`src/rtl/beamform_pkg.sv`:
```
// beamform_pkg: shared constants and types for the transmit pulser.
//   NUM_CH            default number of transducer channels
//   DEF_*             default carrier timing and burst limit (in clock cycles)
//   ch_state_e        per-channel pulser state
package beamform_pkg;

  localparam int NUM_CH          = 8;
  localparam int DEF_HIGH_CYCLES = 1550;
  localparam int DEF_DEAD_CYCLES = 12;
  localparam int DEF_MAX_PULSES  = 64;

  typedef enum logic [2:0] {
    ST_IDLE,
    ST_POS,
    ST_DEAD_PN,
    ST_NEG,
    ST_DEAD_NP,
    ST_HOLD
  } ch_state_e;

endpackage

```
`src/rtl/pulser_channel.sv`:
```
// pulser_channel: one H-bridge channel. A gate rising edge (while enabled)
// starts a burst of bipolar carrier cycles: POS, dead, NEG, dead. Bursts end
// after the cycle in which the gate is low, or park in HOLD once MAX_PULSES
// cycles have been driven with the gate still high.
//   clock, reset   system clock, async active-high reset
//   i_enable       global enable; low forces IDLE on the next edge
//   i_gate         transmit window for this channel
//   o_pos_drive    high-side drive (registered)
//   o_neg_drive    low-side drive (registered)
//   o_busy         channel not in IDLE (registered)
//   o_hold         channel in HOLD after hitting the pulse limit (registered)
module pulser_channel
  import beamform_pkg::*;
#(
  parameter int HIGH_CYCLES = DEF_HIGH_CYCLES,
  parameter int DEAD_CYCLES = DEF_DEAD_CYCLES,
  parameter int MAX_PULSES  = DEF_MAX_PULSES
) (
  input  logic clock,
  input  logic reset,
  input  logic i_enable,
  input  logic i_gate,
  output logic o_pos_drive,
  output logic o_neg_drive,
  output logic o_busy,
  output logic o_hold
);

  localparam int TMR_MAX = (HIGH_CYCLES > DEAD_CYCLES) ? HIGH_CYCLES : DEAD_CYCLES;
  localparam int TMR_W   = $clog2(TMR_MAX + 1);
  localparam int CNT_W   = $clog2(MAX_PULSES + 1);

  localparam logic [TMR_W-1:0] HIGH_LAST = TMR_W'(HIGH_CYCLES - 1);
  localparam logic [TMR_W-1:0] DEAD_LAST = TMR_W'(DEAD_CYCLES - 1);
  localparam logic [CNT_W-1:0] MAX_CNT   = CNT_W'(MAX_PULSES);

  ch_state_e        r_state;
  logic [TMR_W-1:0] r_timer;
  logic [CNT_W-1:0] r_count;
  logic             r_gate_q;

  logic             w_rise;
  logic [CNT_W-1:0] w_count_inc;

  assign w_rise      = i_gate & ~r_gate_q;
  assign w_count_inc = r_count + 1'b1;

  // Timer restarts at 0 on every state entry and is compared against the
  // dwell-minus-one, so it never wraps. Drives are set alongside the state
  // so they are glitch-free registered outputs.
  always_ff @(posedge clock or posedge reset) begin
    if (reset) begin
      r_state     <= ST_IDLE;
      r_timer     <= '0;
      r_count     <= '0;
      r_gate_q    <= 1'b0;
      o_pos_drive <= 1'b0;
      o_neg_drive <= 1'b0;
      o_busy      <= 1'b0;
      o_hold      <= 1'b0;
    end else begin
      r_gate_q <= i_gate;
      if (!i_enable) begin
        r_state     <= ST_IDLE;
        r_timer     <= '0;
        r_count     <= '0;
        o_pos_drive <= 1'b0;
        o_neg_drive <= 1'b0;
        o_busy      <= 1'b0;
        o_hold      <= 1'b0;
      end else begin
        case (r_state)
          ST_IDLE: begin
            if (w_rise) begin
              r_state     <= ST_POS;
              r_timer     <= '0;
              o_pos_drive <= 1'b1;
              o_busy      <= 1'b1;
            end
          end
          ST_POS: begin
            if (r_timer == HIGH_LAST) begin
              r_state     <= ST_DEAD_PN;
              r_timer     <= '0;
              o_pos_drive <= 1'b0;
            end else begin
              r_timer <= r_timer + 1'b1;
            end
          end
          ST_DEAD_PN: begin
            if (r_timer == DEAD_LAST) begin
              r_state     <= ST_NEG;
              r_timer     <= '0;
              o_neg_drive <= 1'b1;
            end else begin
              r_timer <= r_timer + 1'b1;
            end
          end
          ST_NEG: begin
            if (r_timer == HIGH_LAST) begin
              r_state     <= ST_DEAD_NP;
              r_timer     <= '0;
              o_neg_drive <= 1'b0;
            end else begin
              r_timer <= r_timer + 1'b1;
            end
          end
          ST_DEAD_NP: begin
            if (r_timer == DEAD_LAST) begin
              r_timer <= '0;
              if (i_gate && (w_count_inc < MAX_CNT)) begin
                r_state     <= ST_POS;
                r_count     <= w_count_inc;
                o_pos_drive <= 1'b1;
              end else if (i_gate) begin
                r_state <= ST_HOLD;
                r_count <= w_count_inc;
                o_hold  <= 1'b1;
              end else begin
                r_state <= ST_IDLE;
                r_count <= '0;
                o_busy  <= 1'b0;
              end
            end else begin
              r_timer <= r_timer + 1'b1;
            end
          end
          ST_HOLD: begin
            if (!i_gate) begin
              r_state <= ST_IDLE;
              r_count <= '0;
              o_busy  <= 1'b0;
              o_hold  <= 1'b0;
            end
          end
          default: begin
            r_state     <= ST_IDLE;
            r_timer     <= '0;
            r_count     <= '0;
            o_pos_drive <= 1'b0;
            o_neg_drive <= 1'b0;
            o_busy      <= 1'b0;
            o_hold      <= 1'b0;
          end
        endcase
      end
    end
  end

endmodule

```
`src/rtl/tx_pulser.sv`:
```
// tx_pulser: NUM_CH independent ultrasound transmit pulser channels.
//   clock, reset   125 MHz system clock, async active-high reset
//   enable         global transmit enable
//   gate           per-channel transmit window
//   pos_drive      per-channel high-side drive (registered)
//   neg_drive      per-channel low-side drive (registered)
//   busy           per-channel not-idle flag (registered)
//   fault          sticky: some channel hit the pulse limit; cleared by reset
module tx_pulser #(
  parameter int NUM_CH      = beamform_pkg::NUM_CH,
  parameter int HIGH_CYCLES = beamform_pkg::DEF_HIGH_CYCLES,
  parameter int DEAD_CYCLES = beamform_pkg::DEF_DEAD_CYCLES,
  parameter int MAX_PULSES  = beamform_pkg::DEF_MAX_PULSES
) (
  input  logic              clock,
  input  logic              reset,
  input  logic              enable,
  input  logic [NUM_CH-1:0] gate,
  output logic [NUM_CH-1:0] pos_drive,
  output logic [NUM_CH-1:0] neg_drive,
  output logic [NUM_CH-1:0] busy,
  output logic              fault
);

  logic [NUM_CH-1:0] w_hold;
  logic              r_fault;

  for (genvar g = 0; g < NUM_CH; g++) begin : g_ch
    pulser_channel #(
      .HIGH_CYCLES (HIGH_CYCLES),
      .DEAD_CYCLES (DEAD_CYCLES),
      .MAX_PULSES  (MAX_PULSES)
    ) u_ch (
      .clock       (clock),
      .reset       (reset),
      .i_enable    (enable),
      .i_gate      (gate[g]),
      .o_pos_drive (pos_drive[g]),
      .o_neg_drive (neg_drive[g]),
      .o_busy      (busy[g]),
      .o_hold      (w_hold[g])
    );
  end

  always_ff @(posedge clock or posedge reset) begin
    if (reset) begin
      r_fault <= 1'b0;
    end else if (|w_hold) begin
      r_fault <= 1'b1;
    end
  end

  // HOLD is itself registered, so OR-ing it in shows fault on the same cycle
  // the channel enters HOLD; the sticky register keeps it after HOLD ends.
  assign fault = r_fault | (|w_hold);

endmodule
```
`config.mk`:
```
export PLATFORM = ihp-sg13g2
export DESIGN_NAME = tx_pulser
export DESIGN_NICKNAME = d
export VERILOG_FILES = /design/src/rtl/beamform_pkg.sv /design/src/rtl/pulser_channel.sv /design/src/rtl/tx_pulser.sv
export SDC_FILE = /design/constraint.sdc
export NUM_CORES = 1
export LEC_CHECK = 0
export BUFFER_PORTS_ARGS = -buffer_cell sg13g2_buf_1
export CAP_MARGIN = 15
export CORE_UTILIZATION = 60
export CTS_BUF_LIST = sg13g2_buf_4
export DETAILED_ROUTE_END_ITERATION = 12
export PLACE_DENSITY_LB_ADDON = 0.15
export SLEW_MARGIN = 20
export SYNTH_ARGS = -nofsm -noshare
export SYNTH_HDL_FRONTEND = slang
export SYNTH_SLANG_ARGS = --single-unit
```
`constraint.sdc`:
```
create_clock -name clock -period 8.95 [get_ports clock]
set_clock_uncertainty 0.05 [all_clocks]
set_input_delay 1.79 -clock clock [delete_from_list [all_inputs] [get_ports clock]]
set_output_delay 1.79 -clock clock [all_outputs]
set_load 0.005 [all_outputs]
```
**Word level (Yosys, flattened, before mapping)**

Index checks and enable logic that the tools add are counted.

- Bits in writable memories: 0
- Logic and storage cells: 723
- Latch bits: 0
- Memories: 0
- Memory bits (read-only): 0
- Register bits: 209

- Equality and inequality tests: 168
- $mul: 0
- Bitwise operators: 17
- Divide/modulo/power cells: 0
- Add/subtract/negate cells: 16
- Muxes and demuxes: 328
- Shifts and indexed selects: 0
- Reductions and logical operators: 121
- Order comparisons: 8

Operators by type and width:

| cell | count |
|---|---|
| $mux 11 | 32 |
| $pmux 11 s4 | 8 |
| $mux 7 | 40 |
| $mux 3 | 72 |
| $pmux 7 s3 | 8 |
| $ne 3x2->1 const B | 48 |
| $pmux 3 s6 | 8 |
| $mux 1 | 128 |
| $add 11x1->11 const B | 8 |
| $eq 11x11->1 const B | 8 |
| $eq 11x4->1 const B | 8 |
| $ne 2x2->1 const B | 40 |
| $reduce_and 5->1 | 16 |
| $ne 3x3->1 const B | 24 |
| $pmux 1 s4 | 16 |
| $reduce_or 4->1 | 16 |
| $add 7x1->7 const B | 8 |
| $lt 7x7->1 const B | 8 |
| $eq 3x2->1 const B | 16 |
| $eq 3x3->1 const B | 16 |
| $pmux 1 s3 | 16 |
| $reduce_and 3->1 | 16 |
| $reduce_and 6->1 | 8 |
| $reduce_or 3->1 | 16 |
| 10 further kinds | 74 |

**Depth between registers and ports, before layout**

Gate-level depths: netlist (run 1).

- Depth after elaboration: 7
- Mapped depth: 10
- Depth with buffers taken out: 6

**Modules after synthesis**

A second synthesis (run 1) with hierarchy kept.

- Cells, all modules: 1560
- Area total of the unflattened synthesis: 23531.8 um^2

By module, submodules not included:

| module | cells an instance | times used | area each (um^2) | sequential area each (um^2) |
|---|---|---|---|---|
| pulser_channel (g_ch[3].u_ch ...) | 186 | 4 | 2866.7 | 1273.7 |
| pulser_channel (g_ch[2].u_ch) | 223 | 1 | 3173.1 | 1273.7 |
| pulser_channel (g_ch[1].u_ch) | 200 | 1 | 2991.7 | 1273.7 |
| pulser_channel (g_ch[0].u_ch) | 201 | 1 | 2968.2 | 1273.7 |
| pulser_channel (g_ch[7].u_ch) | 185 | 1 | 2821.3 | 1273.7 |
| tx_pulser | 7 | 1 | 110.7 | 49.0 |

**Worst setup path before layout (run 1)**

OpenSTA, ideal clock, no wires.

- Path kind: in2reg
- From: input port enable
- To: register g_ch[6].u_ch.r_count[5]
- Stages: 8
- Required time: 8772 ps
- Path slack: 6132 ps
- Path buffers: 3
- Data arrival time: 2640 ps
- Path through: buf_8 inv_1 buf_4 nor4_2 nand2_1 or2_1 buf_4 o21ai_1

- Cells in the longest elaborated chain, start to end: 2
- Elaborated cells on any way between the ends: 5

Ends and longest elaborated chain:

| what | RTL line | source |
|---|---|---|
| start, declared | tx_pulser.sv:17 | `input logic enable,` |
| $ne 3x2->1 (no line), or another cell as far along | - |  |
| $reduce_and 3->1 (no line) | - |  |
| end signal, assigned | pulser_channel.sv:113 | `r_count <= w_count_inc;` |
| end signal, assigned | pulser_channel.sv:117 | `r_count <= w_count_inc;` |
| end, declared | pulser_channel.sv:39 | `logic [CNT_W-1:0] r_count;` |

Parallel ways exist; a longest one is shown, timed or not.
A chain may end at the register's enable or synchronous reset.

**Worst setup path after layout (run 1)**

- From: input port enable
- To: register g_ch[6].u_ch.r_count[4]

The elaborated chain is that of the path after synthesis.

==> results of run 1 <==
## cell type report
class | instances | area [µm²] | share of cell area
flip-flops and latches | 209 | 10240 | 0.4278
inverters | 54 | 297.6 | 0.01243
multi-input cells | 1196 | 11620 | 0.4856
clock inverters | 26 | 157.9 | 0.006595
repair buffers | 125 | 907.2 | 0.03790
clock buffers | 49 | 711.2 | 0.02972
## worst max-delay path by stage
| stage | end | slack, ns |
|---|---|---|
| after floorplan | g_ch[0].u_ch.o_busy | 3.36 |
| after global placement | g_ch[6].u_ch.r_count[5] | 5.49 |
| after CTS | g_ch[6].u_ch.r_count[4] | 5.80 |
| after detailed placement | g_ch[6].u_ch.r_count[1] | 5.41 |
| final | g_ch[6].u_ch.r_count[4] | 5.84 |
| after global routing | g_ch[6].u_ch.r_count[4] | 5.68 |
## flip-flops by register name (all words and copies together), names as in the netlist
register / cells
g_ch.u_ch.r_timer: 88
g_ch.u_ch.r_gate_q: 8
g_ch.u_ch.o_hold: 8
g_ch.u_ch.r_count: 56
g_ch.u_ch.o_busy: 8
g_ch.u_ch.o_neg_drive: 8
g_ch.u_ch.o_pos_drive: 8
g_ch.u_ch.r_state: 24
r_fault: 1
## cell usage after synthesis, drive strengths merged (31+ instances only)
cell and instances:
nand2b 49, nand2 171, xor2 34, a21o 31, and2 52, o21ai 217, nor2 141, nor2b 55
nor3 38, a21oi 101, dfrbpq 209, inv 54, nand3 80, xnor2 35, buf 155
## where the power goes
group          total, mW  internal [mW]  switching, mW
registers           1.41           1.36         0.0556
logic              0.412          0.167          0.244
clock network      0.440          0.212          0.227
## metal layers
metal   vias to the layer above  wire length, µm  global-route usage  part of all wire
Metal1                     5704                -                   -                 -
Metal2                     4968            19650              0.2253              0.53
Metal3                      216            16390              0.1404              0.44
Metal4                        0             1042                   0             0.028
Metal5                        -                0                   0                 0
## metrics by stage
stage / hold slack [ns] / setup WS (ns) / power, mW
floorplan: 0.2091 / 3.361 / 1.784
global placement: 0.2238 / 5.487 / 1.832
detailed placement: 0.2273 / 5.406 / 1.838
CTS: 0.2476 / 5.805 / 2.273
global route: 0.2653 / 5.676 / 2.375
finish: 0.2431 / 5.838 / 2.266
## cell usage in the layout, fill, tap and decap left out, drive strengths merged, types with 23 or more instances in the layout
| cell | count |
|---|---|
| o21ai | 217 |
| dfrbpq | 209 |
| buf | 174 |
| nand2 | 171 |
| nor2 | 141 |
| a21oi | 101 |
| nand3 | 80 |
| inv | 80 |
| nor2b | 55 |
| and2 | 52 |
| nand2b | 49 |
| nor3 | 38 |
| xnor2 | 35 |
| xor2 | 34 |
| a21o | 31 |
| nor4 | 30 |
| nand4 | 29 |
| or2 | 24 |
| mux2 | 23 |
## worst max-delay path: stages
cell and delay (ns):
buf_1 0.15, inv_1 0.14, buf_1 0.18, buf_1 0.18, nor4_2 0.25, nand2_1 0.26, or2_1 0.23, o21ai_1 0.11
## cell families (layout without fill, tap and decap cells)
group,Yosys count,after routing,share of synthesized area
flip-flops,209,209,0.4320
XOR/XNOR,69,69,0.04225
AO/OA/AOI/OAI,373,373,0.1509
buffers and inverters,209,254,0.07777
multiplexers,23,23,0.01761
AND/OR/NAND/NOR,731,731,0.2795
==> impl_metrics.tcl, run 1 <==
set metrics [dict create \
    run_status "finished, final reports clean" \
    holdCritStartpoint "g_ch[6].u_ch.o_pos_drive" \
    num-nets-final 1644 \
    crit_type "in2reg" \
    hold_buffers 0 \
    hp-class "reg2reg" \
    slew_viol_final 0 \
    synthCells 1614 \
    vias 10888 \
    crit_arrival_ns 3.30 \
    syn_area_per_cell_um2 14.69 \
    synth_top_area_share 0.4320 \
    ant_nets 0 \
    finalSetupTns_ns 0 \
    place_congestion 0.4636 \
    clk_latency_ns 0.37 \
    wire_per_inst_um 22.35 \
    grt_max_degree 9 \
    startpoint "enable" \
    grt_pass1_wl_mm 62.09 \
    fmax_mhz 321.4 \
    wirelength_mm 37.08 \
    die_x_um 233.8 \
    area_delta_synth_final_pct 0.9723 \
    drt_iter0_drc 638 \
    rsz0062_at_grt "no" \
    clk_path_buf_depth 3 \
    worstMarginPinSlew_ns 0.4267 \
    vdd_drop_max_v 0.001612 \
    fin_crit_ns 3.112 \
    cellLeakagePower_nw 1030 \
    rr_endpoint "g_ch[7].u_ch.r_count[1]" \
    diodes 0 \
    final-instance-count-excl-fill 1659 \
    drive_gt1_frac 0.05546 \
    track_usage 0.08926 \
    fp-row-count 52 \
    port_buffers 35 \
    cts_buffers 47 \
    grt-ovfl-total 0 \
    fin_area_um2 23930 \
    synth_top_cell_by_area "dfrbpq_1" \
    cp_max_fo 8 \
    post-cts-setup-buffer-count 0 \
    core-area_um2 38970 \
    yosysWarnings 1 \
    r2r_setup_slack_ns 7.19 \
    htreeDepth 3 \
    taps 0 \
    synth.net_count 1625 \
    power.density_nw_per_um2 94.67 \
    cts_root_buf "buf_4" \
    vias_per_cell 6.563 \
    design.die.area_um2 54640 \
    fanout_violations 0 \
    hold_path_end "g_ch[6].u_ch.o_pos_drive" \
    dp_cells 1584 \
    maxCapViolations 0 \
    placed_cell_area_um2 23060 \
    min_period_over_period 0.3477 \
    start_util 0.6083 \
    ys_ff_latch 209 \
    crit_required_ns 9.14 \
    antenna_found_initial 0 \
    netlist_area_um2 23700 \
    setup_viol 0 \
    hold_viol_final 0 \
    min_path_cells 2 \
    cts.sinks 209 \
    cts_resized 0 \
    r2r_start "g_ch[7].u_ch.r_timer[5]" \
    synth.area.top_cells "dfrbpq_1, o21ai_1, nand2_1" \
    synth_flop_cell "dfrbpq_1" \
    chipHeight_um 233.8 \
    relSlewSlack 0.8298 \
    reg2reg_depth 6 \
    drc 0 \
    cts_tree "done" \
    crit_path_start_kind "input port" \
    dr.pass1.iters 5 \
    dp_hpwl_mm 27.60 \
    fin_util 0.6142 \
    nFillCells 2094 \
    ys_seq_area_frac 0.4320 \
    grt_pass1_vias 10674 \
    yosysUniqueCellTypes 38 \
    endpoint_kind "flop" \
    path_clk_slew_ns 0.05 \
    ios 36 \
]
No activity file was read; power rests on OpenSTA's default activity.
==> inputs of run 2 (changes only) <==
- CORE_UTILIZATION: 60 -> 58
- clock period: 8.95 -> 2.5 ns (I/O delays scaled with it)
==> impl_metrics.tcl, run 2 (synthesized netlist as in run 1, its figures left out) <==
set metrics [dict create \
    fp-row-count 53 \
    chipHeight_um 237.2 \
    cts_buffers 48 \
    worstMarginPinSlew_ns 0.4782 \
    maxCapViolations 0 \
    wirelength_mm 37.21 \
    antenna_found_initial 0 \
    slew_viol_final 0 \
    vias_per_cell 6.483 \
    largest_reg_flops 88 \
    final_common_cell "o21ai_1" \
    endpoint_kind "flop" \
    track_usage 0.08809 \
    grt_max_degree 9 \
    cts_resized 0 \
    cellLeakagePower_nw 1108 \
    die_x_um 237.2 \
    clk_latency_ns 0.37 \
    mostFrequentLayoutCells "o21ai_1, dfrbpq_1, nand2_1, nor2_1, buf_1" \
    num-nets-final 1653 \
    clkPwrFrac 0.197 \
    ios 36 \
    fanout_violations 0 \
    grt_pass1_wl_mm 62.51 \
    fin_crit_ns 1.744 \
    min_period_over_period 0.6978 \
    hold_viol_final 0 \
    drt_iter0_drc 628 \
    critical-path-max-stage-delay_ns 0.31 \
    top_register "g_ch.u_ch.r_timer" \
    crit_type "in2reg" \
    r2r_start "g_ch[7].u_ch.r_timer[5]" \
    clk_path_buf_depth 3 \
    crit_path_top_delay_cell "nor2b_1" \
    run_status "finished, final reports clean" \
    crit_chain "buf_1 -> buf_1 -> buf_1 -> nor2b_1 -> nand3_1 -> a21o_1 -> nand2_2 -> or2_1 -> o21ai_1" \
    crit_path_start_kind "input port" \
    rsz0062_at_grt "no" \
    relSlewSlack 0.8093 \
    holdCritStartpoint "gate[0]" \
    place_congestion 0.4710 \
    use_metal3 0.1400 \
    dp_hpwl_mm 27.60 \
    power_frac_comb 0.183 \
    grt-ovfl-total 0 \
    vdd_drop_max_v 0.006809 \
    reg2reg_depth 7 \
    rr_endpoint "g_ch[7].u_ch.r_count[3]" \
    cts.sinks 209 \
    port_buffers 35 \
    fmax_mhz 573.2 \
    cp_max_fo 8 \
    pwr-share-seq 0.620 \
    grt_pass1_vias 10671 \
    post-cts-setup-buffer-count 0 \
    dr.pass1.iters 6 \
    cts_root_buf "buf_4" \
    crit_arrival_ns 1.95 \
    drive_gt1_frac 0.06115 \
    htreeDepth 3 \
    ant_nets 0 \
    finalSetupTns_ns 0 \
    min_path_cells 1 \
    setup_viol 0 \
    hold_buffers 0 \
    hp-class "in2reg" \
    power_report.internal_total_mw 6.229 \
    whs_ns 0.2040 \
    metal2_usage 0.2201 \
    p_sw_frac 0.2354 \
    core-area_um2 40390 \
    area_delta_synth_final_pct 1.363 \
    vias 10814 \
    start_util 0.5869 \
    cts_tree "done" \
    fin_util 0.5949 \
    hold_path_end "g_ch[0].u_ch.r_gate_q" \
    use_metal4 0.00007746 \
    reg_top3 "g_ch.u_ch.r_timer x88, g_ch.u_ch.r_count x56, g_ch.u_ch.r_state x24" \
    grt.busiest_layer "Metal2" \
    switchingPower_mw 1.918 \
    drc 0 \
    crit_required_ns 2.70 \
    design.die.area_um2 56240 \
    path_clk_slew_ns 0.04 \
    power.density_nw_per_um2 339.1 \
    wire_per_inst_um 22.31 \
    diodes 0 \
    r2r_setup_slack_ns 0.80 \
    taps 0 \
    cp_common_cell "buf_1" \
]
==> run 2: worst max path at each step <==
stage | startpoint | to
after floorplan | reset | g_ch[0].u_ch.o_busy
after global placement | enable | g_ch[6].u_ch.r_count[1]
after CTS | enable | g_ch[6].u_ch.r_count[4]
after global routing | enable | g_ch[6].u_ch.r_count[3]
after detailed placement | enable | g_ch[6].u_ch.r_count[4]
final | enable | g_ch[6].u_ch.r_count[5]
==> run 2: critical path, delay by kind of cell <==
family,cells,cell delay [ns]
simple gates,4,0.75
buf+inv,3,0.43
compound gates,2,0.26
==> run 2: per-layer routing <==
layer / wire length [µm] / up-vias
Metal2: 19800 / 4885
Metal4: 1035 / 0
Metal3: 16380 / 218
Metal1: - / 5711
Metal5: 0 / -
==> run 2: cell type report <==
type	count	area, µm²
sequential	209	10240
clock buffer	49	711.2
inverter	54	303.0
multi-input combinational	1196	11620
timing repair buffer	133	978.0
fill	2222	16360
clock inverter	27	174.2
==> run 2: power by group through the flow <==
stage | combinational [mW] | sequential [mW] | clock [mW]
floorplan | 1.34 | 5.01 | 0
global placement | 1.46 | 5.11 | 0
detailed placement | 1.48 | 5.11 | 0
CTS | 1.48 | 5.05 | 1.64
global route | 1.67 | 5.08 | 1.79
finish | 1.49 | 5.05 | 1.61
==> run 2: per-stage QoR <==
stage | area (µm²) | power (mW) | instances | worst slack, ns
after floorplan | 23710 | 6.347 | 1614 | 0.8244
after global placement | 23140 | 6.568 | 1592 | 0.4665
after detailed placement | 23140 | 6.588 | 1592 | 0.3809
after CTS | 24030 | 8.176 | 1668 | 0.7803
after global routing | 24030 | 8.536 | 1668 | 0.6509
final | 24030 | 8.148 | 1668 | 0.7555
==> inputs of run 3 (changes only) <==
- clock period: 2.5 -> 1.4 ns (I/O delays scaled with it)
==> impl_metrics.tcl, run 3 (synthesized netlist as in run 1, its figures left out) <==
set metrics [dict create \
    fanout_violations 0 \
    diodes 0 \
    final-instance-count-excl-fill 1908 \
    crit_type "reg2reg" \
    grt_pass1_vias 11292 \
    place_congestion 0.4690 \
    grt_pass1_wl_mm 66.27 \
    antenna_found_initial 0 \
    grt_max_degree 9 \
    track_usage 0.09411 \
    rr_endpoint "g_ch[0].u_ch.r_count[2]" \
    crit_path_start_kind "flop" \
    crit_path_top_delay_cell "or4_1" \
    wirelength_mm 40.36 \
    reg2reg_depth 7 \
    num-nets-final 1898 \
    clk_path_buf_depth 3 \
    maxCapViolations 0 \
    htreeDepth 3 \
    fp-row-count 53 \
    slew_viol_final 0 \
    r2r_start "g_ch[0].u_ch.r_timer[4]" \
    crit_chain "or4_1 -> or4_1 -> buf_2 -> a221oi_1 -> buf_2 -> nand3_1 -> o21ai_1" \
    fmax_mhz 725.5 \
    die_x_um 237.2 \
    dr.pass1.iters 6 \
    r2r_setup_slack_ns 0.02 \
    cts_buffers 47 \
    min_period_over_period 0.9846 \
    hp-class "in2reg" \
    relSlewSlack 0.8938 \
    rsz0062_at_grt "yes" \
    vias 11870 \
    chipHeight_um 237.2 \
    mostFrequentLayoutCells "buf_1, o21ai_1, dfrbpq_1, nand2_1, nor2_1" \
    taps 0 \
    ios 36 \
    crit_required_ns 1.60 \
    drive_gt1_frac 0.09958 \
    fin_crit_ns 1.378 \
    reg_top3 "g_ch.u_ch.r_timer x88, g_ch.u_ch.r_count x56, g_ch.u_ch.r_state x24" \
    port_buffers 35 \
    crit_arrival_ns 1.58 \
    holdCritStartpoint "gate[3]" \
    nFillCells 2134 \
    setup_viol 0 \
    cellLeakagePower_nw 992.8 \
    drc 0 \
    finalSetupTns_ns 0 \
    critPathBufInv 2 \
    dp_cells 1795 \
    vias_per_cell 6.221 \
    grt-ovfl-total 0 \
    cpLargestDelayFamily "simple AND/OR/NAND/NOR gates" \
    worstMarginPinSlew_ns 0.2663 \
    hold_viol_final 0 \
    power.density_nw_per_um2 567.5 \
    wire_per_inst_um 21.15 \
    fin_area_um2 26210 \
    placed_cell_area_um2 24860 \
    cts.sinks 209 \
    core-area_um2 40390 \
    cts_tree "done" \
    largest_reg_flops 88 \
    min_path_cells 2 \
    cp_max_fo 5 \
    cts_root_buf "buf_4" \
    final_common_cell "buf_1" \
    drt_iter0_drc 777 \
    ant_nets 0 \
    endpoint_kind "flop" \
    start_util 0.5869 \
    top_register "g_ch.u_ch.r_timer" \
    run_status "finished, final reports clean" \
    critical-path-max-stage-delay_ns 0.24 \
    path_clk_slew_ns 0.05 \
    area_delta_synth_final_pct 10.57 \
    clk_latency_ns 0.39 \
    hold_path_end "g_ch[3].u_ch.r_gate_q" \
    dp_hpwl_mm 30.24 \
    vdd_drop_max_v 0.02732 \
    design.die.area_um2 56240 \
]
run 3: how the worst max path moves through the flow:
stage | endpoint | startpoint | slack [ns] | cells past startpoint
final | g_ch[0].u_ch.r_count[2] | g_ch[0].u_ch.r_timer[4] | 0.02 | 7
after detailed placement | g_ch[0].u_ch.r_count[5] | enable | -0.1 | 10
after floorplan | g_ch[0].u_ch.r_state[0] | g_ch[0].u_ch.r_timer[4] | 0.06 | 7
after global routing | g_ch[0].u_ch.r_count[2] | g_ch[0].u_ch.r_timer[4] | -0.07 | 7
after global placement | g_ch[2].u_ch.r_timer[10] | enable | -0.05 | 8
after CTS | g_ch[6].u_ch.r_timer[1] | g_ch[6].u_ch.r_timer[7] | 0.001 | 7
run 3: cell type report:
| type | count | area (µm²) | area share |
|---|---|---|---|
| multi-input cells | 1196 | 11740 | 0.4480 |
| flip-flops and latches | 209 | 10260 | 0.3915 |
| repair buffers | 379 | 3066 | 0.1170 |
| clock buffers | 49 | 711.2 | 0.02714 |
| inverters | 54 | 310.3 | 0.01184 |
| clock inverters | 21 | 119.8 | 0.004569 |
run 3: layer usage:
metal   global-route usage  routed length (µm)
Metal5                   0                  68
Metal3              0.1420               16800
Metal2              0.2439               22050
Metal4           0.0006971                1446
run 3: report_power, final:
part	switching (mW)	total, mW	internal (mW)
clock network	1.46	2.79	1.33
registers	0.364	9.06	8.69
logic	1.69	3.03	1.34
run 3: worst reg2reg max path, stage by stage, from the launching register on:
cell      delay (ns)
dfrbpq_1        0.18
or4_1           0.23
or4_1           0.24
buf_2           0.10
a221oi_1        0.14
buf_2           0.14
nand3_1         0.09
o21ai_1         0.08
run 3: metrics by stage:
stage / power, mW / util / setup WS [ns] / hold slack (ns)
2_1_floorplan: 11.33 / - / 0.05807 / 0.2091
3_3_place_gp: 12.03 / 0.6154 / -0.05482 / 0.2292
3_5_place_dp: 12.09 / 0.6154 / -0.09510 / 0.2334
4_1_cts: 14.85 / 0.6378 / 0.0009779 / 0.03239
5_1_grt: 15.58 / 0.6489 / -0.06832 / 0.01170
6_report: 14.87 / 0.6489 / 0.02158 / 0.06027
run 3: what timing repair did:
action                                 CTS  global route
pin swaps                                2            34
setup buffers                            3            39
setup endpoints to repair                2            93
endpoints found under the hold margin    2             0
resized for setup                        2            40
hold buffers                             2             0
